Note: the PDK is modified. The flow below ran on IHP SG13G2 with a modified .lib file, in which the cells' delays, pin capacitances and power were randomly rescaled. The results are therefore not those of the original IHP SG13G2. The other PDK files (.lef, .gds, wire RC) are unchanged.

--- config.mk ---
export PLATFORM = ihp-sg13g2
export DESIGN_NAME = eq_lock_detector
export DESIGN_NICKNAME = d
export VERILOG_FILES = /design/src/rtl/eq_lock_detector.sv
export SDC_FILE = /design/constraint.sdc
export NUM_CORES = 1
export LEC_CHECK = 0
export BUFFER_PORTS_ARGS = -buffer_cell sg13g2_buf_1
export CORE_MARGIN = 20
export CORE_UTILIZATION = 55
export DETAILED_ROUTE_END_ITERATION = 10
export GPL_TIMING_DRIVEN = 1
export LIB_FILES = /design/modified/sg13g2_stdcell_typ_1p20V_25C.lib
export PLACE_DENSITY = 0.8
export SLEW_MARGIN = 20
export SYNTH_ARGS = -nofsm -noshare
export SYNTH_HDL_FRONTEND = slang
export SYNTH_SLANG_ARGS = --single-unit
--- constraint.sdc ---
create_clock -name clk -period 1.3 [get_ports clk]
set_clock_uncertainty 0.15 [all_clocks]
set_input_delay 0.13 -clock clk [delete_from_list [all_inputs] [get_ports clk]]
set_output_delay 0.13 -clock clk [all_outputs]
set_load 0.03 [all_outputs]
--- src/rtl/eq_lock_detector.sv ---
// -----------------------------------------------------------------------------
// eq_lock_detector
//
// Sequential consumer of a 2-bit equality comparator's aeqb result. Samples
// aeqb on qualified cycles (in_valid=1), declares lock after LOCK_CNT
// consecutive matches, and tolerates up to MISS_MAX consecutive mismatches
// while locked before dropping lock. Also keeps a saturating run-length
// counter and a saturating error counter for status readout.
//
// Parameters:
//   LOCK_CNT  consecutive valid matches required to enter lock (2..2^CNT_W-1)
//   MISS_MAX  consecutive valid mismatches tolerated while locked (0 = none)
//   CNT_W     width of run_len and err_cnt
//
// Ports:
//   clk        in   rising-edge clock
//   reset      in   asynchronous, active-high reset
//   in_valid   in   aeqb is sampled only when high
//   aeqb       in   comparator result, 1 = inputs equal
//   clr_stats  in   synchronous clear of err_cnt (wins over an increment)
//   locked     out  high while in LOCKED or HOLD
//   lock_lost  out  one-cycle pulse on the edge where lock drops
//   run_len    out  consecutive valid matches, saturating
//   err_cnt    out  valid mismatches since reset/clear, saturating
// -----------------------------------------------------------------------------
module eq_lock_detector #(
  parameter int LOCK_CNT = 8,
  parameter int MISS_MAX = 2,
  parameter int CNT_W    = 8
) (
  input  logic             clk,
  input  logic             reset,
  input  logic             in_valid,
  input  logic             aeqb,
  input  logic             clr_stats,
  output logic             locked,
  output logic             lock_lost,
  output logic [CNT_W-1:0] run_len,
  output logic [CNT_W-1:0] err_cnt
);

  // Miss counter is at least 2 bits wide, wider only if MISS_MAX needs it.
  localparam int MISS_W = (MISS_MAX < 4) ? 2 : $clog2(MISS_MAX + 1);

  localparam logic [CNT_W-1:0]  CNT_MAX  = '1;
  localparam logic [CNT_W-1:0]  LOCK_VAL = CNT_W'(LOCK_CNT);
  localparam logic [MISS_W-1:0] MISS_LIM = MISS_W'(MISS_MAX);

  typedef enum logic [1:0] {
    IDLE   = 2'd0,
    ACQ    = 2'd1,
    LOCKED = 2'd2,
    HOLD   = 2'd3
  } state_t;

  state_t             state, state_nxt;
  logic [MISS_W-1:0]  miss, miss_nxt;
  logic [CNT_W-1:0]   run_nxt, err_nxt;
  logic               lost_nxt, locked_nxt;

  // ---------------------------------------------------------------------------
  // State and output registers. locked is registered from the next-state
  // decode so it never glitches on a state-encoding transition.
  // ---------------------------------------------------------------------------
  // NOTE: sequential state uses non-blocking (<=) so every register samples
  // the pre-edge values and the order of statements does not matter.
  always_ff @(posedge clk or posedge reset) begin
    if (reset) begin
      state     <= IDLE;
      miss      <= '0;
      run_len   <= '0;
      err_cnt   <= '0;
      lock_lost <= 1'b0;
      locked    <= 1'b0;
    end else begin
      state     <= state_nxt;
      miss      <= miss_nxt;
      run_len   <= run_nxt;
      err_cnt   <= err_nxt;
      lock_lost <= lost_nxt;
      locked    <= locked_nxt;
    end
  end

  // ---------------------------------------------------------------------------
  // Next-state / next-output logic
  // ---------------------------------------------------------------------------
  always_comb begin
    // NOTE: every signal driven here gets a default first; without it a path
    // that skips an assignment would infer a latch.
    state_nxt = state;
    miss_nxt  = miss;
    run_nxt   = run_len;
    err_nxt   = err_cnt;
    lost_nxt  = 1'b0;

    if (in_valid) begin
      unique case (state)
        IDLE: begin
          if (aeqb) begin
            state_nxt = ACQ;
            run_nxt   = CNT_W'(1);
          end else begin
            run_nxt   = '0;
          end
        end

        ACQ: begin
          if (aeqb) begin
            run_nxt = run_len + 1'b1;
            if (run_nxt == LOCK_VAL) state_nxt = LOCKED;
          end else begin
            state_nxt = IDLE;
            run_nxt   = '0;
          end
        end

        LOCKED: begin
          if (aeqb) begin
            miss_nxt = '0;
            if (run_len != CNT_MAX) run_nxt = run_len + 1'b1;
          end else begin
            run_nxt = '0;
            if (MISS_MAX == 0) begin
              state_nxt = IDLE;
              lost_nxt  = 1'b1;
            end else begin
              state_nxt = HOLD;
              miss_nxt  = MISS_W'(1);
            end
          end
        end

        HOLD: begin
          if (aeqb) begin
            state_nxt = LOCKED;
            run_nxt   = CNT_W'(1);
            miss_nxt  = '0;
          end else begin
            run_nxt = '0;
            if (miss == MISS_LIM) begin
              state_nxt = IDLE;
              lost_nxt  = 1'b1;
              miss_nxt  = '0;
            end else begin
              miss_nxt  = miss + 1'b1;
            end
          end
        end

        default: begin
          state_nxt = IDLE;
          run_nxt   = '0;
          miss_nxt  = '0;
        end
      endcase
    end

    // Error counter: clear has priority over a same-cycle mismatch.
    if (clr_stats) begin
      err_nxt = '0;
    end else if (in_valid && !aeqb && (err_cnt != CNT_MAX)) begin
      err_nxt = err_cnt + 1'b1;
    end

    locked_nxt = (state_nxt == LOCKED) || (state_nxt == HOLD);
  end

endmodule

--- ihp-sg13g2_excerpts/config.mk ---
# From ihp-sg13g2/config.mk (excerpt)
# A value set with ?= is a default, which the design's own settings replace.
export DONT_USE_CELLS += \
sg13g2_lgcp_1 \
sg13g2_sighold \
sg13g2_slgcp_1 \
sg13g2_dfrbp_2
export IO_PLACER_V ?= Metal2
export IO_PLACER_H ?= Metal3
export CORE_MARGIN ?= 17.5
export PLACE_DENSITY ?= 0.65
export MIN_ROUTING_LAYER    ?= Metal2
export MAX_ROUTING_LAYER    ?= Metal5
--- ihp-sg13g2_excerpts/tech.lef ---
# From ihp-sg13g2/lef/sg13g2_tech.lef (excerpt)
LAYER Metal2
  TYPE ROUTING ;
  DIRECTION VERTICAL ;
  PITCH 0.48 ;
  WIDTH 0.20 ;
END Metal2
LAYER Metal3
  TYPE ROUTING ;
  DIRECTION HORIZONTAL ;
  PITCH 0.42 ;
  WIDTH 0.20 ;
END Metal3
LAYER Metal4
  TYPE ROUTING ;
  DIRECTION VERTICAL ;
  PITCH 0.48 ;
  WIDTH 0.20 ;
END Metal4
LAYER Metal5
  TYPE ROUTING ;
  DIRECTION HORIZONTAL ;
  PITCH 0.42 ;
  WIDTH 0.20 ;
END Metal5
# From ihp-sg13g2/lef/sg13g2_stdcell.lef (excerpt)
SITE CoreSite
  CLASS CORE ;
  SIZE 0.48 BY 3.78 ;
END CoreSite
--- ihp-sg13g2_excerpts/setRC.tcl ---
# From ihp-sg13g2/setRC.tcl (excerpt)
# kohm/um and pF/um, for estimates until the routed wires are extracted.
set_layer_rc -layer Metal2 -resistance 2.53519E-03 -capacitance 1.69121E-04
set_layer_rc -layer Metal3 -resistance 1.54329E-03 -capacitance 1.82832E-04
set_layer_rc -layer Metal4 -resistance 6.31424E-04 -capacitance 1.66454E-04
set_layer_rc -layer Metal5 -resistance 6.84051E-04 -capacitance 8.57431E-05
set_wire_rc -signal -resistance 2.07259E-03 -capacitance 1.73072E-04
set_wire_rc -clock -resistance 2.48603E-03 -capacitance 1.44812E-04
--- ihp-sg13g2_excerpts/modified/cells.lib ---
/* modified .lib (not the original values) */
/* Excerpt of the modified library that the flow read. It holds, for a selection of cell families,
   the type with the most total area after synthesis (run 1). Some cells of the worst setup path
   after layout (run 1) are included. Delay tables are given for some arcs of that path, cut to the
   rows and columns near its slews and loads. Where several tables fit an arc's edges, the slowest
   sets its delay; tables that set no delay on this path are left out. Further tables are examples,
   with their first few index points only. Everything else is left out. */
/* /design/modified/sg13g2_stdcell_typ_1p20V_25C.lib (modified) */
library (sg13g2_stdcell_typ_1p20V_25C) {
  delay_model : table_lookup;
  capacitive_load_unit (1,pf);
  leakage_power_unit : "1pW";
  time_unit : "1ns";
  voltage_unit : "1V";
  nom_voltage : 1.2;
  power_lut_template (POWER_7x7ds1) {
    variable_1 : input_transition_time;
    variable_2 : total_output_net_capacitance;
  }
  lu_table_template (TIMING_DELAY_7x7ds1) {
    variable_1 : input_net_transition;
    variable_2 : total_output_net_capacitance;
  }
  power_lut_template (passive_POWER_7x1ds1) {
    variable_1 : input_transition_time;
  }
  cell (sg13g2_a21oi_1) {
    area : 9.072;
    cell_leakage_power : 202.624;
    pin (Y) {
      direction : "output";
      function : "!((A1*A2)+B1)";
      timing () {
        related_pin : "A1";
        timing_sense : negative_unate;
        timing_type : combinational;
        cell_rise (TIMING_DELAY_7x7ds1) {
          index_1 ("0.0186, 0.0966, 0.174");
          index_2 ("0.001, 0.0234");
          values ( \
            "0.0408119, 0.155472", \
            "0.0632036, 0.183711", \
            "0.0754608, 0.207453" \
          );
        }
      }
      internal_power () {
        related_pin : "B1";
        rise_power (POWER_7x7ds1) {
          index_1 ("0.0186, 0.0966, 0.174");
          index_2 ("0.001, 0.0234");
          values ( \
            "0.00160949, 0.00193062", \
            "0.00156683, 0.00175201", \
            "0.00167735, 0.00169707" \
          );
        }
      }
    }
    pin (A1) {
      direction : "input";
      capacitance : 0.00268239;
      rise_capacitance : 0.00265747;
      fall_capacitance : 0.00270731;
    }
    pin (A2) {
      direction : "input";
      capacitance : 0.00271405;
      rise_capacitance : 0.00275528;
      fall_capacitance : 0.00267281;
    }
    pin (B1) {
      direction : "input";
      capacitance : 0.00256168;
      rise_capacitance : 0.00262443;
      fall_capacitance : 0.00249893;
    }
  }
  cell (sg13g2_and3_1) {
    area : 12.7008;
    cell_leakage_power : 137.862;
    pin (X) {
      direction : "output";
      function : "(A*B*C)";
    }
    pin (A) {
      direction : "input";
      capacitance : 0.00263715;
      rise_capacitance : 0.00262974;
      fall_capacitance : 0.00264454;
    }
    pin (B) {
      direction : "input";
      capacitance : 0.00261499;
      rise_capacitance : 0.00265879;
      fall_capacitance : 0.00257118;
    }
    pin (C) {
      direction : "input";
      capacitance : 0.00262338;
      rise_capacitance : 0.00267967;
      fall_capacitance : 0.00256708;
    }
  }
  cell (sg13g2_and4_2) {
    area : 16.3296;
    pin (X) {
      direction : "output";
      function : "(A*B*C*D)";
      timing () {
        related_pin : "A";
        timing_sense : positive_unate;
        timing_type : combinational;
        cell_rise (TIMING_DELAY_7x7ds1) {
          index_1 ("0.0186, 0.0966, 0.174");
          index_2 ("0.001, 0.0468, 0.078");
          values ( \
            "0.112393, 0.191004, 0.228318", \
            "0.137639, 0.216421, 0.253975", \
            "0.15999, 0.239377, 0.276965" \
          );
        }
      }
    }
    pin (A) {
      direction : "input";
      capacitance : 0.00246862;
      rise_capacitance : 0.00245955;
      fall_capacitance : 0.0024777;
    }
    pin (B) {
      direction : "input";
      capacitance : 0.00259228;
      rise_capacitance : 0.00263299;
      fall_capacitance : 0.00255159;
    }
    pin (C) {
      direction : "input";
      capacitance : 0.00259001;
      rise_capacitance : 0.00264034;
      fall_capacitance : 0.00253967;
    }
    pin (D) {
      direction : "input";
      capacitance : 0.00259698;
      rise_capacitance : 0.00265711;
      fall_capacitance : 0.00253686;
    }
  }
  cell (sg13g2_buf_1) {
    area : 7.2576;
    cell_leakage_power : 153.341;
    pin (X) {
      direction : "output";
      function : "A";
      timing () {
        related_pin : "A";
        timing_sense : positive_unate;
        timing_type : combinational;
        cell_rise (TIMING_DELAY_7x7ds1) {
          index_1 ("0.0186, 0.0966");
          index_2 ("0.001, 0.0234");
          values ( \
            "0.0432398, 0.100324", \
            "0.0721876, 0.129828" \
          );
        }
      }
    }
    pin (A) {
      direction : "input";
      capacitance : 0.00235393;
      rise_capacitance : 0.00238444;
      fall_capacitance : 0.00232341;
    }
  }
  cell (sg13g2_dfrbpq_1) {
    area : 48.9888;
    cell_leakage_power : 571.778;
    pin (Q) {
      direction : "output";
      function : "IQ";
      timing () {
        related_pin : "CLK";
        timing_sense : non_unate;
        timing_type : rising_edge;
        cell_rise (TIMING_DELAY_7x7ds1) {
          index_1 ("0.0186, 0.0966, 0.174");
          index_2 ("0.0234, 0.039");
          values ( \
            "0.132934, 0.158923", \
            "0.155821, 0.18188", \
            "0.17115, 0.197203" \
          );
        }
      }
    }
    pin (CLK) {
      direction : "input";
      capacitance : 0.0034898;
      rise_capacitance : 0.00374138;
      fall_capacitance : 0.00319628;
      internal_power () {
        rise_power (passive_POWER_7x1ds1) {
          index_1 ("0.0186, 0.0966, 0.174");
          values ( \
            "0.0086165, 0.00831519, 0.00833578" \
          );
        }
      }
    }
    pin (D) {
      direction : "input";
      capacitance : 0.00178872;
      rise_capacitance : 0.00177601;
      fall_capacitance : 0.00180145;
    }
    pin (RESET_B) {
      direction : "input";
      capacitance : 0.00640919;
      rise_capacitance : 0.0064217;
      fall_capacitance : 0.00639876;
    }
    ff (IQ,IQN) {
      clear : "RESET_B'";
      clocked_on : "CLK";
      next_state : "D";
    }
  }
  cell (sg13g2_inv_1) {
    area : 5.4432;
    cell_leakage_power : 58.593;
    pin (Y) {
      direction : "output";
      function : "!(A)";
      timing () {
        related_pin : "A";
        timing_sense : negative_unate;
        timing_type : combinational;
        cell_rise (TIMING_DELAY_7x7ds1) {
          index_1 ("0.0186, 0.0966, 0.174");
          index_2 ("0.001, 0.0234, 0.039");
          values ( \
            "0.0183026, 0.0755582, 0.114042", \
            "0.0354517, 0.113367, 0.153384", \
            "0.0440188, 0.143317, 0.188001" \
          );
        }
      }
    }
    pin (A) {
      direction : "input";
      capacitance : 0.00369901;
      rise_capacitance : 0.00376577;
      fall_capacitance : 0.00363227;
    }
  }
  cell (sg13g2_mux2_1) {
    area : 18.144;
    cell_leakage_power : 330.094;
    pin (X) {
      direction : "output";
      function : "(!S*A0)+(S*A1)";
    }
    pin (A0) {
      direction : "input";
      capacitance : 0.00311422;
      rise_capacitance : 0.00316177;
      fall_capacitance : 0.00306665;
    }
    pin (A1) {
      direction : "input";
      capacitance : 0.00323076;
      rise_capacitance : 0.00327813;
      fall_capacitance : 0.0031834;
    }
    pin (S) {
      direction : "input";
      capacitance : 0.00565635;
      rise_capacitance : 0.00570818;
      fall_capacitance : 0.00560451;
    }
  }
  cell (sg13g2_mux2_2) {
    area : 19.9584;
    pin (X) {
      direction : "output";
      function : "(!S*A0)+(S*A1)";
      timing () {
        related_pin : "S";
        timing_sense : negative_unate;
        timing_type : combinational;
        when : "(A0 * !A1)";
        cell_fall (TIMING_DELAY_7x7ds1) {
          index_1 ("0.0186, 0.0966, 0.174");
          index_2 ("0.001, 0.0468, 0.078");
          values ( \
            "0.113572, 0.169373, 0.196379", \
            "0.137255, 0.193236, 0.220102", \
            "0.152383, 0.208226, 0.235211" \
          );
        }
      }
    }
    pin (A0) {
      direction : "input";
      capacitance : 0.00310473;
      rise_capacitance : 0.00314894;
      fall_capacitance : 0.00306051;
    }
    pin (A1) {
      direction : "input";
      capacitance : 0.0032203;
      rise_capacitance : 0.00326467;
      fall_capacitance : 0.00317594;
    }
    pin (S) {
      direction : "input";
      capacitance : 0.00564724;
      rise_capacitance : 0.00569923;
      fall_capacitance : 0.00559524;
    }
  }
  cell (sg13g2_nand2_1) {
    area : 7.2576;
    cell_leakage_power : 152.742;
    pin (Y) {
      direction : "output";
      function : "!(A*B)";
      internal_power () {
        related_pin : "B";
        rise_power (POWER_7x7ds1) {
          index_1 ("0.0186, 0.0966, 0.174");
          index_2 ("0.001, 0.0234");
          values ( \
            "0.00182224, 0.00196007", \
            "0.00167973, 0.0018329", \
            "0.00178841, 0.00177529" \
          );
        }
      }
    }
    pin (A) {
      direction : "input";
      capacitance : 0.00251076;
      rise_capacitance : 0.00254705;
      fall_capacitance : 0.00247447;
    }
    pin (B) {
      direction : "input";
      capacitance : 0.00259096;
      rise_capacitance : 0.00269355;
      fall_capacitance : 0.00248837;
    }
  }
  cell (sg13g2_nand3_1) {
    area : 9.072;
    pin (Y) {
      direction : "output";
      function : "!(A*B*C)";
      timing () {
        related_pin : "C";
        timing_sense : negative_unate;
        timing_type : combinational;
        cell_fall (TIMING_DELAY_7x7ds1) {
          index_1 ("0.0186, 0.0966");
          index_2 ("0.001, 0.0234, 0.039");
          values ( \
            "0.0594371, 0.200214, 0.296861", \
            "0.0862086, 0.232714, 0.329879" \
          );
        }
      }
    }
    pin (A) {
      direction : "input";
      capacitance : 0.0025054;
      rise_capacitance : 0.00253669;
      fall_capacitance : 0.00247411;
    }
    pin (B) {
      direction : "input";
      capacitance : 0.00261826;
      rise_capacitance : 0.00270997;
      fall_capacitance : 0.00252654;
    }
    pin (C) {
      direction : "input";
      capacitance : 0.00259188;
      rise_capacitance : 0.00269722;
      fall_capacitance : 0.00248654;
    }
  }
  cell (sg13g2_nor2b_1) {
    area : 9.072;
    cell_leakage_power : 145.889;
    pin (Y) {
      direction : "output";
      function : "!(A+!B_N)";
      timing () {
        related_pin : "A";
        timing_sense : negative_unate;
        timing_type : combinational;
        cell_rise (TIMING_DELAY_7x7ds1) {
          index_1 ("0.0186, 0.0966, 0.174");
          index_2 ("0.001, 0.0234, 0.039");
          values ( \
            "0.0211932, 0.100853, 0.154954", \
            "0.0349525, 0.122016, 0.176186", \
            "0.0423698, 0.142081, 0.197105" \
          );
        }
      }
    }
    pin (A) {
      direction : "input";
      capacitance : 0.0026896;
      rise_capacitance : 0.00275759;
      fall_capacitance : 0.00262161;
    }
    pin (B_N) {
      direction : "input";
      capacitance : 0.00208466;
      rise_capacitance : 0.00211244;
      fall_capacitance : 0.00205688;
    }
  }
  cell (sg13g2_o21ai_1) {
    area : 9.072;
    cell_leakage_power : 168.431;
    pin (Y) {
      direction : "output";
      function : "!((A1+A2)*B1)";
      timing () {
        related_pin : "A1";
        timing_sense : negative_unate;
        timing_type : combinational;
        cell_rise (TIMING_DELAY_7x7ds1) {
          index_1 ("0.0186, 0.0966, 0.174");
          index_2 ("0.001, 0.0234");
          values ( \
            "0.0568153, 0.190083", \
            "0.0810461, 0.217627", \
            "0.0968014, 0.2412" \
          );
        }
      }
    }
    pin (A1) {
      direction : "input";
      capacitance : 0.00411329;
      rise_capacitance : 0.0042263;
      fall_capacitance : 0.00400028;
    }
    pin (A2) {
      direction : "input";
      capacitance : 0.00407553;
      rise_capacitance : 0.0043036;
      fall_capacitance : 0.00384747;
    }
    pin (B1) {
      direction : "input";
      capacitance : 0.00391575;
      rise_capacitance : 0.00402554;
      fall_capacitance : 0.00380596;
    }
  }
  cell (sg13g2_or2_1) {
    area : 9.072;
    cell_leakage_power : 128.682;
    pin (X) {
      direction : "output";
      function : "(A+B)";
      timing () {
        related_pin : "A";
        timing_sense : positive_unate;
        timing_type : combinational;
        cell_rise (TIMING_DELAY_7x7ds1) {
          index_1 ("0.0186, 0.0966, 0.174");
          index_2 ("0.001, 0.0234");
          values ( \
            "0.0377657, 0.0819685", \
            "0.0626654, 0.107219", \
            "0.078723, 0.123859" \
          );
        }
      }
    }
    pin (A) {
      direction : "input";
      capacitance : 0.00222187;
      rise_capacitance : 0.00221337;
      fall_capacitance : 0.00223037;
    }
    pin (B) {
      direction : "input";
      capacitance : 0.00206741;
      rise_capacitance : 0.00211406;
      fall_capacitance : 0.00202074;
    }
  }
  cell (sg13g2_xor2_1) {
    area : 14.5152;
    cell_leakage_power : 295.707;
    pin (X) {
      direction : "output";
      function : "(A^B)";
      timing () {
        related_pin : "A";
        timing_sense : non_unate;
        timing_type : combinational;
        cell_rise (TIMING_DELAY_7x7ds1) {
          index_1 ("0.0186, 0.0966, 0.174");
          index_2 ("0.001, 0.0234");
          values ( \
            "0.0428701, 0.139187", \
            "0.0637579, 0.16335", \
            "0.0765405, 0.18369" \
          );
        }
      }
    }
    pin (A) {
      direction : "input";
      capacitance : 0.00706668;
      rise_capacitance : 0.00715079;
      fall_capacitance : 0.00698256;
    }
    pin (B) {
      direction : "input";
      capacitance : 0.0063168;
      rise_capacitance : 0.00641663;
      fall_capacitance : 0.00621697;
    }
  }
}
The following results are with the modified .lib, not the original.
# Cells and area after synthesis (run 1), for the excerpt's cell types
synth_cell_usage:
  columns: ["lib_cell", "n", "area_um2"]
  rows:
  - ["dfrbpq_1", 21, 1028.8]
  - ["a21oi_1", 12, 108.9]
  - ["nand2_1", 9, 65.3]
  - ["nor2b_1", 7, 63.5]
  - ["o21ai_1", 7, 63.5]
  - ["inv_1", 11, 59.9]
  - ["mux2_1", 3, 54.4]
  - ["nand3_1", 5, 45.4]
  - ["and3_1", 3, 38.1]
  - ["or2_1", 4, 36.3]
  - ["mux2_2", 1, 20.0]
  - ["and4_2", 1, 16.3]
  - ["buf_1", 2, 14.5]
  - ["xor2_1", 1, 14.5]
  - ["types not in the excerpt (12)", 50, 524.2]
  - ["all cells", 137, 2153.5]

# Slew, load and delay along the final worst setup path (run 1)
# Extracted parasitics: loads include the wires, and delays are computed at the effective capacitance, not at the whole load.
layout_path_start:
  kind: "reg2reg"
  launch_clk_at_ns: 0.1725
layout_arcs:
  columns: ["lib_cell", "arc", "edges", "wire_delay_in_ns", "in_slew_ns", "load_pF", "arc_delay_ns"]
  rows:
  - ["dfrbpq_1", "CLK -> Q", "rise -> rise", 0.0000, 0.0705, 0.0285, 0.1565]
  - ["and4_2", "A -> X", "rise -> rise", 0.0003, 0.0728, 0.0230, 0.1676]
  - ["nand3_1", "C -> Y", "rise -> fall", 0.0001, 0.0629, 0.0151, 0.1654]
  - ["o21ai_1", "A1 -> Y", "fall -> rise", 0.0000, 0.1553, 0.0165, 0.1917]
  - ["mux2_2", "S -> X", "rise -> fall", 0.0001, 0.1704, 0.0024, 0.1534]
layout_path_end:
  arrival_ns: 1.0077
  t_required_ns: 1.2612
  setup_slack_ns: 0.2535

The following results are with the modified .lib, not the original.
==> metrics.txt, run 1 <==
setup violators final 0; synthesized instance count 137; maximum clock path buffer count 2; Pwr Total 1040 uW; leakage power 0.0861 uW; average cell area after synthesis 15.7 um^2; R2R Path Start run_len[1]$_DFFE_PP0P_; DR WL Metal3 1720 um; critical path start-end classification reg -> reg; final hold vios 0; fin crit share 0.805; status completed; max-cap violations 0; CTS Sinks 21; data arrival time of the critical path 1.01 ns; vias per cell 6.40; core area 3540 um^2; relative slew slack 0.887; Tightest Pin Transition 0.283 ns; Post-CTS Resized 0; Clock Latency Late Sink 0.17 ns; max-fanout violation count 0; final net count 177; setup TNS 0 ns; CP endpoint run_len[0]$_DFFE_PP0P_; crit path launch run_len[1]$_DFFE_PP0P_; clk slew on worst S/H paths 0.07 ns; DRC viols 0; TritonCTS clock tree built; Area Growth Syn to Fin 12.7%; Seq/Total Area, Yosys 0.478; antenna-violating nets left 0; reg2reg end run_len[0]$_DFFE_PP0P_; WL Metal4 120 um; GR Overflow Total 0; Tap Cells 0; Worst VDD drop 6.01 mV; Post-DP HPWL 3070 um; largest net degree at the start of global routing 9; Worst Hold Class reg -> reg; First DRT Iteration DRCs 68; RSZ-0062 raised after global routing no; Yosys reg bits 21; fin crit period 1.05 ns; Cell Pwr Density 430 nW/um^2; Chip Width 103 um; Net Count, Synth 142; first-pass GRT wire length 6530 um; CP endpoint kind flop; CTS root buffer buf_2; WL final 3970 um; drt pass-1 iters 4; commonest non-fill, non-tap cell in the layout buf_1; Crit path required time 1.26 ns; routed len/inst 22.9 um; vias 1,107; commonest non-fill, non-tap cells in the layout buf_1, dfrbpq_1, inv_1, a21oi_1, nand2_1; Diodes inserted 0; Yosys cell types 26; max-slew violation count 0; IO buf count 22; clock buffer count from CTS 5; type of origin of the critical path flop; GP Congestion 0.507; Rows 15; die area 10,500 um^2; Metal2 wire length 2120 um; io pins 23; antenna violations before repair 0; starting density of the core 0.609; Synth Warn # 1; Max Fclk 956 MHz; Post-Syn Area 2150 um^2; H-tree depth 2; cells on worst reg2reg path 4; layout cell share with drive strength beyond 1 0.0462; vias in the first global route 1,108; Global Route Usage Sum 0.0548; die height 103 um; CP max FO 8; setup slack, reg-to-reg 0.25 ns
## critical path: stages, from the launching register on
cell      delay (ns)
dfrbpq_1        0.16
and4_2          0.17
nand3_1         0.17
o21ai_1         0.19
mux2_2          0.15
## worst min path at each step
stage	start	to	slack (ns)	cells past startpoint
after floorplan	clr_stats	err_cnt[5]$_DFFE_PP0P_	0.01	1
after global placement	err_cnt[3]$_DFFE_PP0P_	err_cnt[3]$_DFFE_PP0P_	0.03	2
after detailed placement	err_cnt[3]$_DFFE_PP0P_	err_cnt[3]$_DFFE_PP0P_	0.04	2
after CTS	err_cnt[3]$_DFFE_PP0P_	err_cnt[3]$_DFFE_PP0P_	0.05	2
after global routing	err_cnt[3]$_DFFE_PP0P_	err_cnt[3]$_DFFE_PP0P_	0.06	2
final	err_cnt[3]$_DFFE_PP0P_	err_cnt[3]$_DFFE_PP0P_	0.05	2
## stage by stage
stage                      util  area [um^2]  std cells  hold slack (ns)  setup WS (ns)
after floorplan               -         2150        137           0.0116          0.257
after global placement    0.664         2350        164           0.0339          0.272
after detailed placement  0.664         2350        164           0.0371          0.238
after CTS                 0.686         2430        173           0.0513          0.247
after global routing      0.686         2430        173           0.0612          0.162
final                     0.686         2430        173           0.0495          0.254
## layer usage
metal	part of all wire	vias to the layer above	global-route usage
Metal1	-	575	-
Metal4	0.030	0	0
Metal2	0.53	503	0.139
Metal5	0	-	0
Metal3	0.43	29	0.0872
## cell usage after synthesis, drive strengths merged
library cell  instances  share of area
dfrbpq               21           0.48
a21oi                12          0.051
inv                  11          0.028
nand2                 9          0.030
a21o                  8          0.047
nor2                  8          0.027
nor2b                 7          0.029
o21ai                 7          0.029
nand4                 6          0.030
nand3                 5          0.021
nor3                  5          0.021
a22oi                 4          0.020
mux2                  4          0.035
nand2b                4          0.017
nand3b                4          0.024
nor4                  4          0.020
or2                   4          0.017
and2                  3          0.013
and3                  3          0.018
and4                  3          0.021
buf                   3          0.011
a221oi                1         0.0067
xor2                  1         0.0067
## what timing repair did
item                      4_1_cts  5_1_grt
hold endpoints to repair        2        0
setup buffers                   0        0
hold buffers                    1        0
## flip-flops by register name, summed over array words and instances (netlist names)
register	count
state	1
locked	1
miss	2
lock_lost	1
err_cnt	8
run_len	8
## power breakdown
part	internal, uW	switching [uW]
sequential	697	17.1
clock	66.2	164
combinational	32.2	66.8
total	795	248
## area by class of cell
cell class / instances / area, um^2
Clock inverter: 3 / 16.3
Clock buffer: 5 / 45.4
Timing Repair Buffer: 31 / 236
Multi-Input combinational cell: 102 / 1040
Fill cell: 186 / 1110
Sequential cell: 21 / 1030
Inverter: 11 / 59.9
## kinds of logic after synthesis
logic type                after synthesis  synth area share
buffers and inverters                  14            0.0388
muxes                                   4            0.0345
AOI/OAI and AO/OA                      32             0.154
xor gates and xnor gates                1           0.00674
and+or+nand+nor                        65             0.288
DFF                                    21             0.478
Power figures use the tool's default switching activity.
==> run 2, diff against run 1 <==
Clock period 1.3 ns to 1 ns, I/O delays scaled along.
The following results are with the modified .lib, not the original.
==> metrics.txt, run 2 (same netlist as run 1, synthesis figures left out) <==
Crit path required time 0.96 ns; Max Fclk 1060 MHz; setup violators final 0; core area 3540 um^2; RSZ-0062 raised after global routing no; Tightest Pin Transition 0.232 ns; Diodes inserted 0; antenna-violating nets left 0; WL final 4040 um; relative slew slack 0.907; max-cap violations 0; Worst Hold Class reg -> reg; final net count 185; worst min-delay path endpoint err_cnt[4]$_DFFE_PP0P_; final hold vios 0; routed len/inst 22.3 um; min-delay src err_cnt[4]$_DFFE_PP0P_; largest registers err_cnt: 8 flops, run_len: 8 flops, miss: 2 flops; pre-CTS WS 0.0481 ns; CP max FO 6; vias 1,106; GR Overflow Total 0; leakage power 0.0834 uW; vias in the first global route 1,163; die area 10,500 um^2; fill count 177; TritonCTS clock tree built; critical path start-end classification reg -> reg; CTS root buffer buf_2; starting density of the core 0.609; Cell Pwr Density 542 nW/um^2; setup slack, reg-to-reg 0.06 ns; vias per cell 6.11; commonest non-fill, non-tap cell in the layout buf_1; max-slew violation count 0; CP endpoint kind flop; layout cell share with drive strength beyond 1 0.0884; maximum clock path buffer count 2; antenna violations before repair 0; data arrival time of the critical path 0.91 ns; drt pass-1 iters 4; R2R Path Start run_len[3]$_DFFE_PP0P_; Chip Width 103 um; Worst VDD drop 8.03 mV; io pins 23; status completed; First DRT Iteration DRCs 116; cells on worst reg2reg path 5; fin crit share 0.944; GP Congestion 0.502; IO buf count 22; commonest non-fill, non-tap cells in the layout buf_1, dfrbpq_1, inv_1, a21oi_1, nand2_1; DR WL Metal3 1790 um; DRC viols 0; Area Growth Syn to Fin 17.4%; WL Metal4 102 um; reg2reg end run_len[0]$_DFFE_PP0P_; clk slew on worst S/H paths 0.07 ns; Rows 15; setup TNS 0 ns; Global Route Usage Sum 0.0578; largest net degree at the start of global routing 9; clock buffer count from CTS 5; WHS 0.0528 ns; first-pass GRT wire length 6840 um; die height 103 um; Metal2 wire length 2150 um; type of origin of the critical path flop; H-tree depth 2; cell depth of the worst hold path 2; max-fanout violation count 0; fin crit period 0.944 ns; CTS Sinks 21; Tap Cells 0; Clock Latency Late Sink 0.18 ns; Setup WS post-layout 0.0556 ns; Post-DP HPWL 3130 um
[run 2: layer usage]
layer	vias up	GRT usage	share of wire
Metal1	590	-	-
Metal2	493	0.150	0.53
Metal3	23	0.0886	0.44
Metal4	0	0	0.025
Metal5	-	0	0
[run 2: area by class of cell]
type	instances	area (um^2)	share of cell area
clock buffers	5	45.4	0.0179
clock inverters	3	16.3	0.00646
inverters	11	59.9	0.0237
multi-input cells	102	1040	0.412
flip-flops and latches	21	1040	0.410
repair buffers	39	330	0.131
[run 2: through the flow]
| step | util | cells | total power (uW) | area [um^2] |
|---|---|---|---|---|
| 2_1_floorplan | - | 137 | 1030 | 2160 |
| 3_3_place_gp | 0.690 | 171 | 1080 | 2440 |
| 3_5_place_dp | 0.690 | 171 | 1090 | 2440 |
| 4_1_cts | 0.712 | 180 | 1380 | 2520 |
| 5_1_grt | 0.715 | 181 | 1420 | 2530 |
| 6_report | 0.715 | 181 | 1370 | 2530 |
[run 2: how the worst max path moves through the flow]
stage | end | cells past startpoint | from
2_1_floorplan | run_len[0]$_DFFE_PP0P_ | 4 | run_len[0]$_DFFE_PP0P_
3_3_place_gp | run_len[0]$_DFFE_PP0P_ | 5 | aeqb
3_5_place_dp | run_len[0]$_DFFE_PP0P_ | 4 | run_len[3]$_DFFE_PP0P_
4_1_cts | run_len[0]$_DFFE_PP0P_ | 4 | run_len[3]$_DFFE_PP0P_
5_1_grt | state[0]$_DFF_PP0_ | 5 | run_len[0]$_DFFE_PP0P_
6_report | run_len[0]$_DFFE_PP0P_ | 5 | run_len[3]$_DFFE_PP0P_
[run 2: timing repair]
item	CTS	global route
hold buffers	1	0
hold endpoints to repair	2	0
endpoints found under the setup margin	0	4
resized for setup	0	0
setup buffers	0	1
[run 2: critical path, stage by stage (launching register included)]
cell and delay [ns]:
dfrbpq_2 0.13, and4_2 0.15, nand3_1 0.12, o21ai_1 0.10, buf_2 0.10, mux2_2 0.13
[run 2: power by group]
| group | switching (uW) | internal (uW) | total (uW) |
|---|---|---|---|
| combinational | 92.9 | 50.3 | 143 |
| sequential | 21.6 | 910 | 931 |
| clock | 210 | 85.9 | 296 |
==> run 3, diff against run 2 <==
Settings changed: BUFFER_PORTS_ARGS -buffer_cell sg13g2_buf_1 to -buffer_cell sg13g2_buf_2, CELL_PAD_IN_SITES_DETAIL_PLACEMENT set to 1, CELL_PAD_IN_SITES_GLOBAL_PLACEMENT set to 2, CORE_ASPECT_RATIO set to 0.7, CORE_UTILIZATION 55 to 36, PLACE_DENSITY 0.8 to not set, PLACE_DENSITY_LB_ADDON set to 0.1.
The following results are with the modified .lib, not the original.
==> metrics.txt, run 3 (same netlist as run 1, synthesis figures left out) <==
status completed; DRC viols 0; Slowest Stage Delay on Critical Path 0.15 ns; type of origin of the critical path flop; layout cell share with drive strength beyond 1 0.203; io pins 23; Clock Latency Late Sink 0.17 ns; Max Fclk 1050 MHz; GP Congestion 0.491; Worst VDD drop 6.44 mV; vias per cell 6.29; H-tree depth 2; max-cap violations 0; CTS Sinks 21; multi-input logic area 1040 um^2; max-fanout violation count 0; max-slew violation count 0; TritonCTS clock tree built; Tightest Pin Transition 0.219 ns; Chip Width 132 um; Diodes inserted 0; vias 1,144; fin crit share 0.951; crit path launch run_len[3]$_DFFE_PP0P_; critical path start-end classification reg -> reg; Worst Hold Class reg -> reg; Post-CTS Resized 0; antenna violations before repair 0; RSZ-0062 raised after global routing no; routed len/inst 27.0 um; final net count 186; IO buf count 22; CP max FO 6; commonest non-fill, non-tap cells in the layout buf_2, dfrbpq_1, inv_1, a21oi_1, buf_1; R2R Path Start run_len[3]$_DFFE_PP0P_; Crit path required time 0.95 ns; die area 13,900 um^2; Post-DP HPWL 3770 um; Rows 16; fill count 411; GR Overflow Total 0; core area 5570 um^2; commonest non-fill, non-tap cell in the layout buf_2; largest net degree at the start of global routing 9; first-pass GRT wire length 7910 um; largest registers err_cnt: 8 flops, run_len: 8 flops, miss: 2 flops; drt pass-1 iters 4; vias in the first global route 1,250; First DRT Iteration DRCs 49; min-delay src err_cnt[3]$_DFFE_PP0P_; data arrival time of the critical path 0.90 ns; fin crit period 0.951 ns; starting density of the core 0.386; Cell Pwr Density 566 nW/um^2; CP cell instances and4_2, nand3_1, o21ai_1, buf_2, mux2_2; WL final 4920 um; antenna-violating nets left 0; relative slew slack 0.913; clk slew on worst S/H paths 0.04 ns; CTS root buffer buf_4; die height 105 um; setup TNS 0 ns; post-layout util 0.468; CP endpoint kind flop; Area Growth Syn to Fin 21.2%; Register Area 1040 um^2; CP max-delay cell and4_2; Tap Cells 0; Global Route Usage Sum 0.0515; clock buffer count from CTS 5; final hold vios 0; leakage power 0.190 uW; setup violators final 0; maximum clock path buffer count 2
==> run 3: cell types whose count changed in the layout (fill, tap and decap cells not counted), sizes merged <==
cell	delta
dlygate4sd3	+1
==> run 3: what timing repair did <==
item,in CTS,in global routing
setup buffers,0,1
endpoints found under the hold margin,3,0
setup endpoints to repair,0,4
hold buffers,2,0
==> run 3: power breakdown <==
part | total, uW | internal [uW] | switching, uW
Clock | 387 | 152 | 235
Combinational | 152 | 55.8 | 96.6
Sequential | 939 | 915 | 24.1
Total | 1480 | 1120 | 356
==> run 3: per-stage QoR <==
step	setup WS, ns	total power, uW	area [um^2]	instances	hold WS, ns
2_1_floorplan	0.00930	1030	2160	137	-0.0184
3_3_place_gp	0.0811	1090	2480	171	0.0325
3_5_place_dp	0.0207	1100	2480	171	0.0383
4_1_cts	0.00936	1490	2600	181	0.0442
5_1_grt	0.0115	1540	2610	182	0.0548
6_report	0.0490	1480	2610	182	0.0412
==> run 3: path summary, 6_finish.rpt <==
path	end	slack (ns)	cells after the start
worst max-delay path	run_len[0]$_DFFE_PP0P_	0.05	5
worst min-delay path	err_cnt[3]$_DFFE_PP0P_	0.04	2
worst max register to register	run_len[0]$_DFFE_PP0P_	0.05	5
worst min register to register	err_cnt[3]$_DFFE_PP0P_	0.04	2
max in group asynchronous	run_len[1]$_DFFE_PP0P_	0.49	3
min in group asynchronous	run_len[7]$_DFFE_PP0P_	0.09	2
==> run 3: critical path: cells and delay by family, from the launching register on <==
kind	cells	cell delay, ns
and+or+nand+nor	2	0.27
muxes	1	0.13
buffers and inverters	1	0.10
DFF	1	0.13
AOI/OAI and AO/OA	1	0.10
==> run 3: final cells by class <==
type / instances / area share
Clock inverter: 3 / 0.00625
Multi-Input combinational cell: 102 / 0.399
Timing Repair Buffer: 40 / 0.147
Clock buffer: 5 / 0.0278
Sequential cell: 21 / 0.397
Inverter: 11 / 0.0229
==> run 3: per-layer routing <==
metal	routed length (um)	up-vias	track usage
Metal5	0	-	0
Metal4	76	0	0
Metal3	2430	11	0.0894
Metal2	2410	541	0.121
Metal1	-	592	-
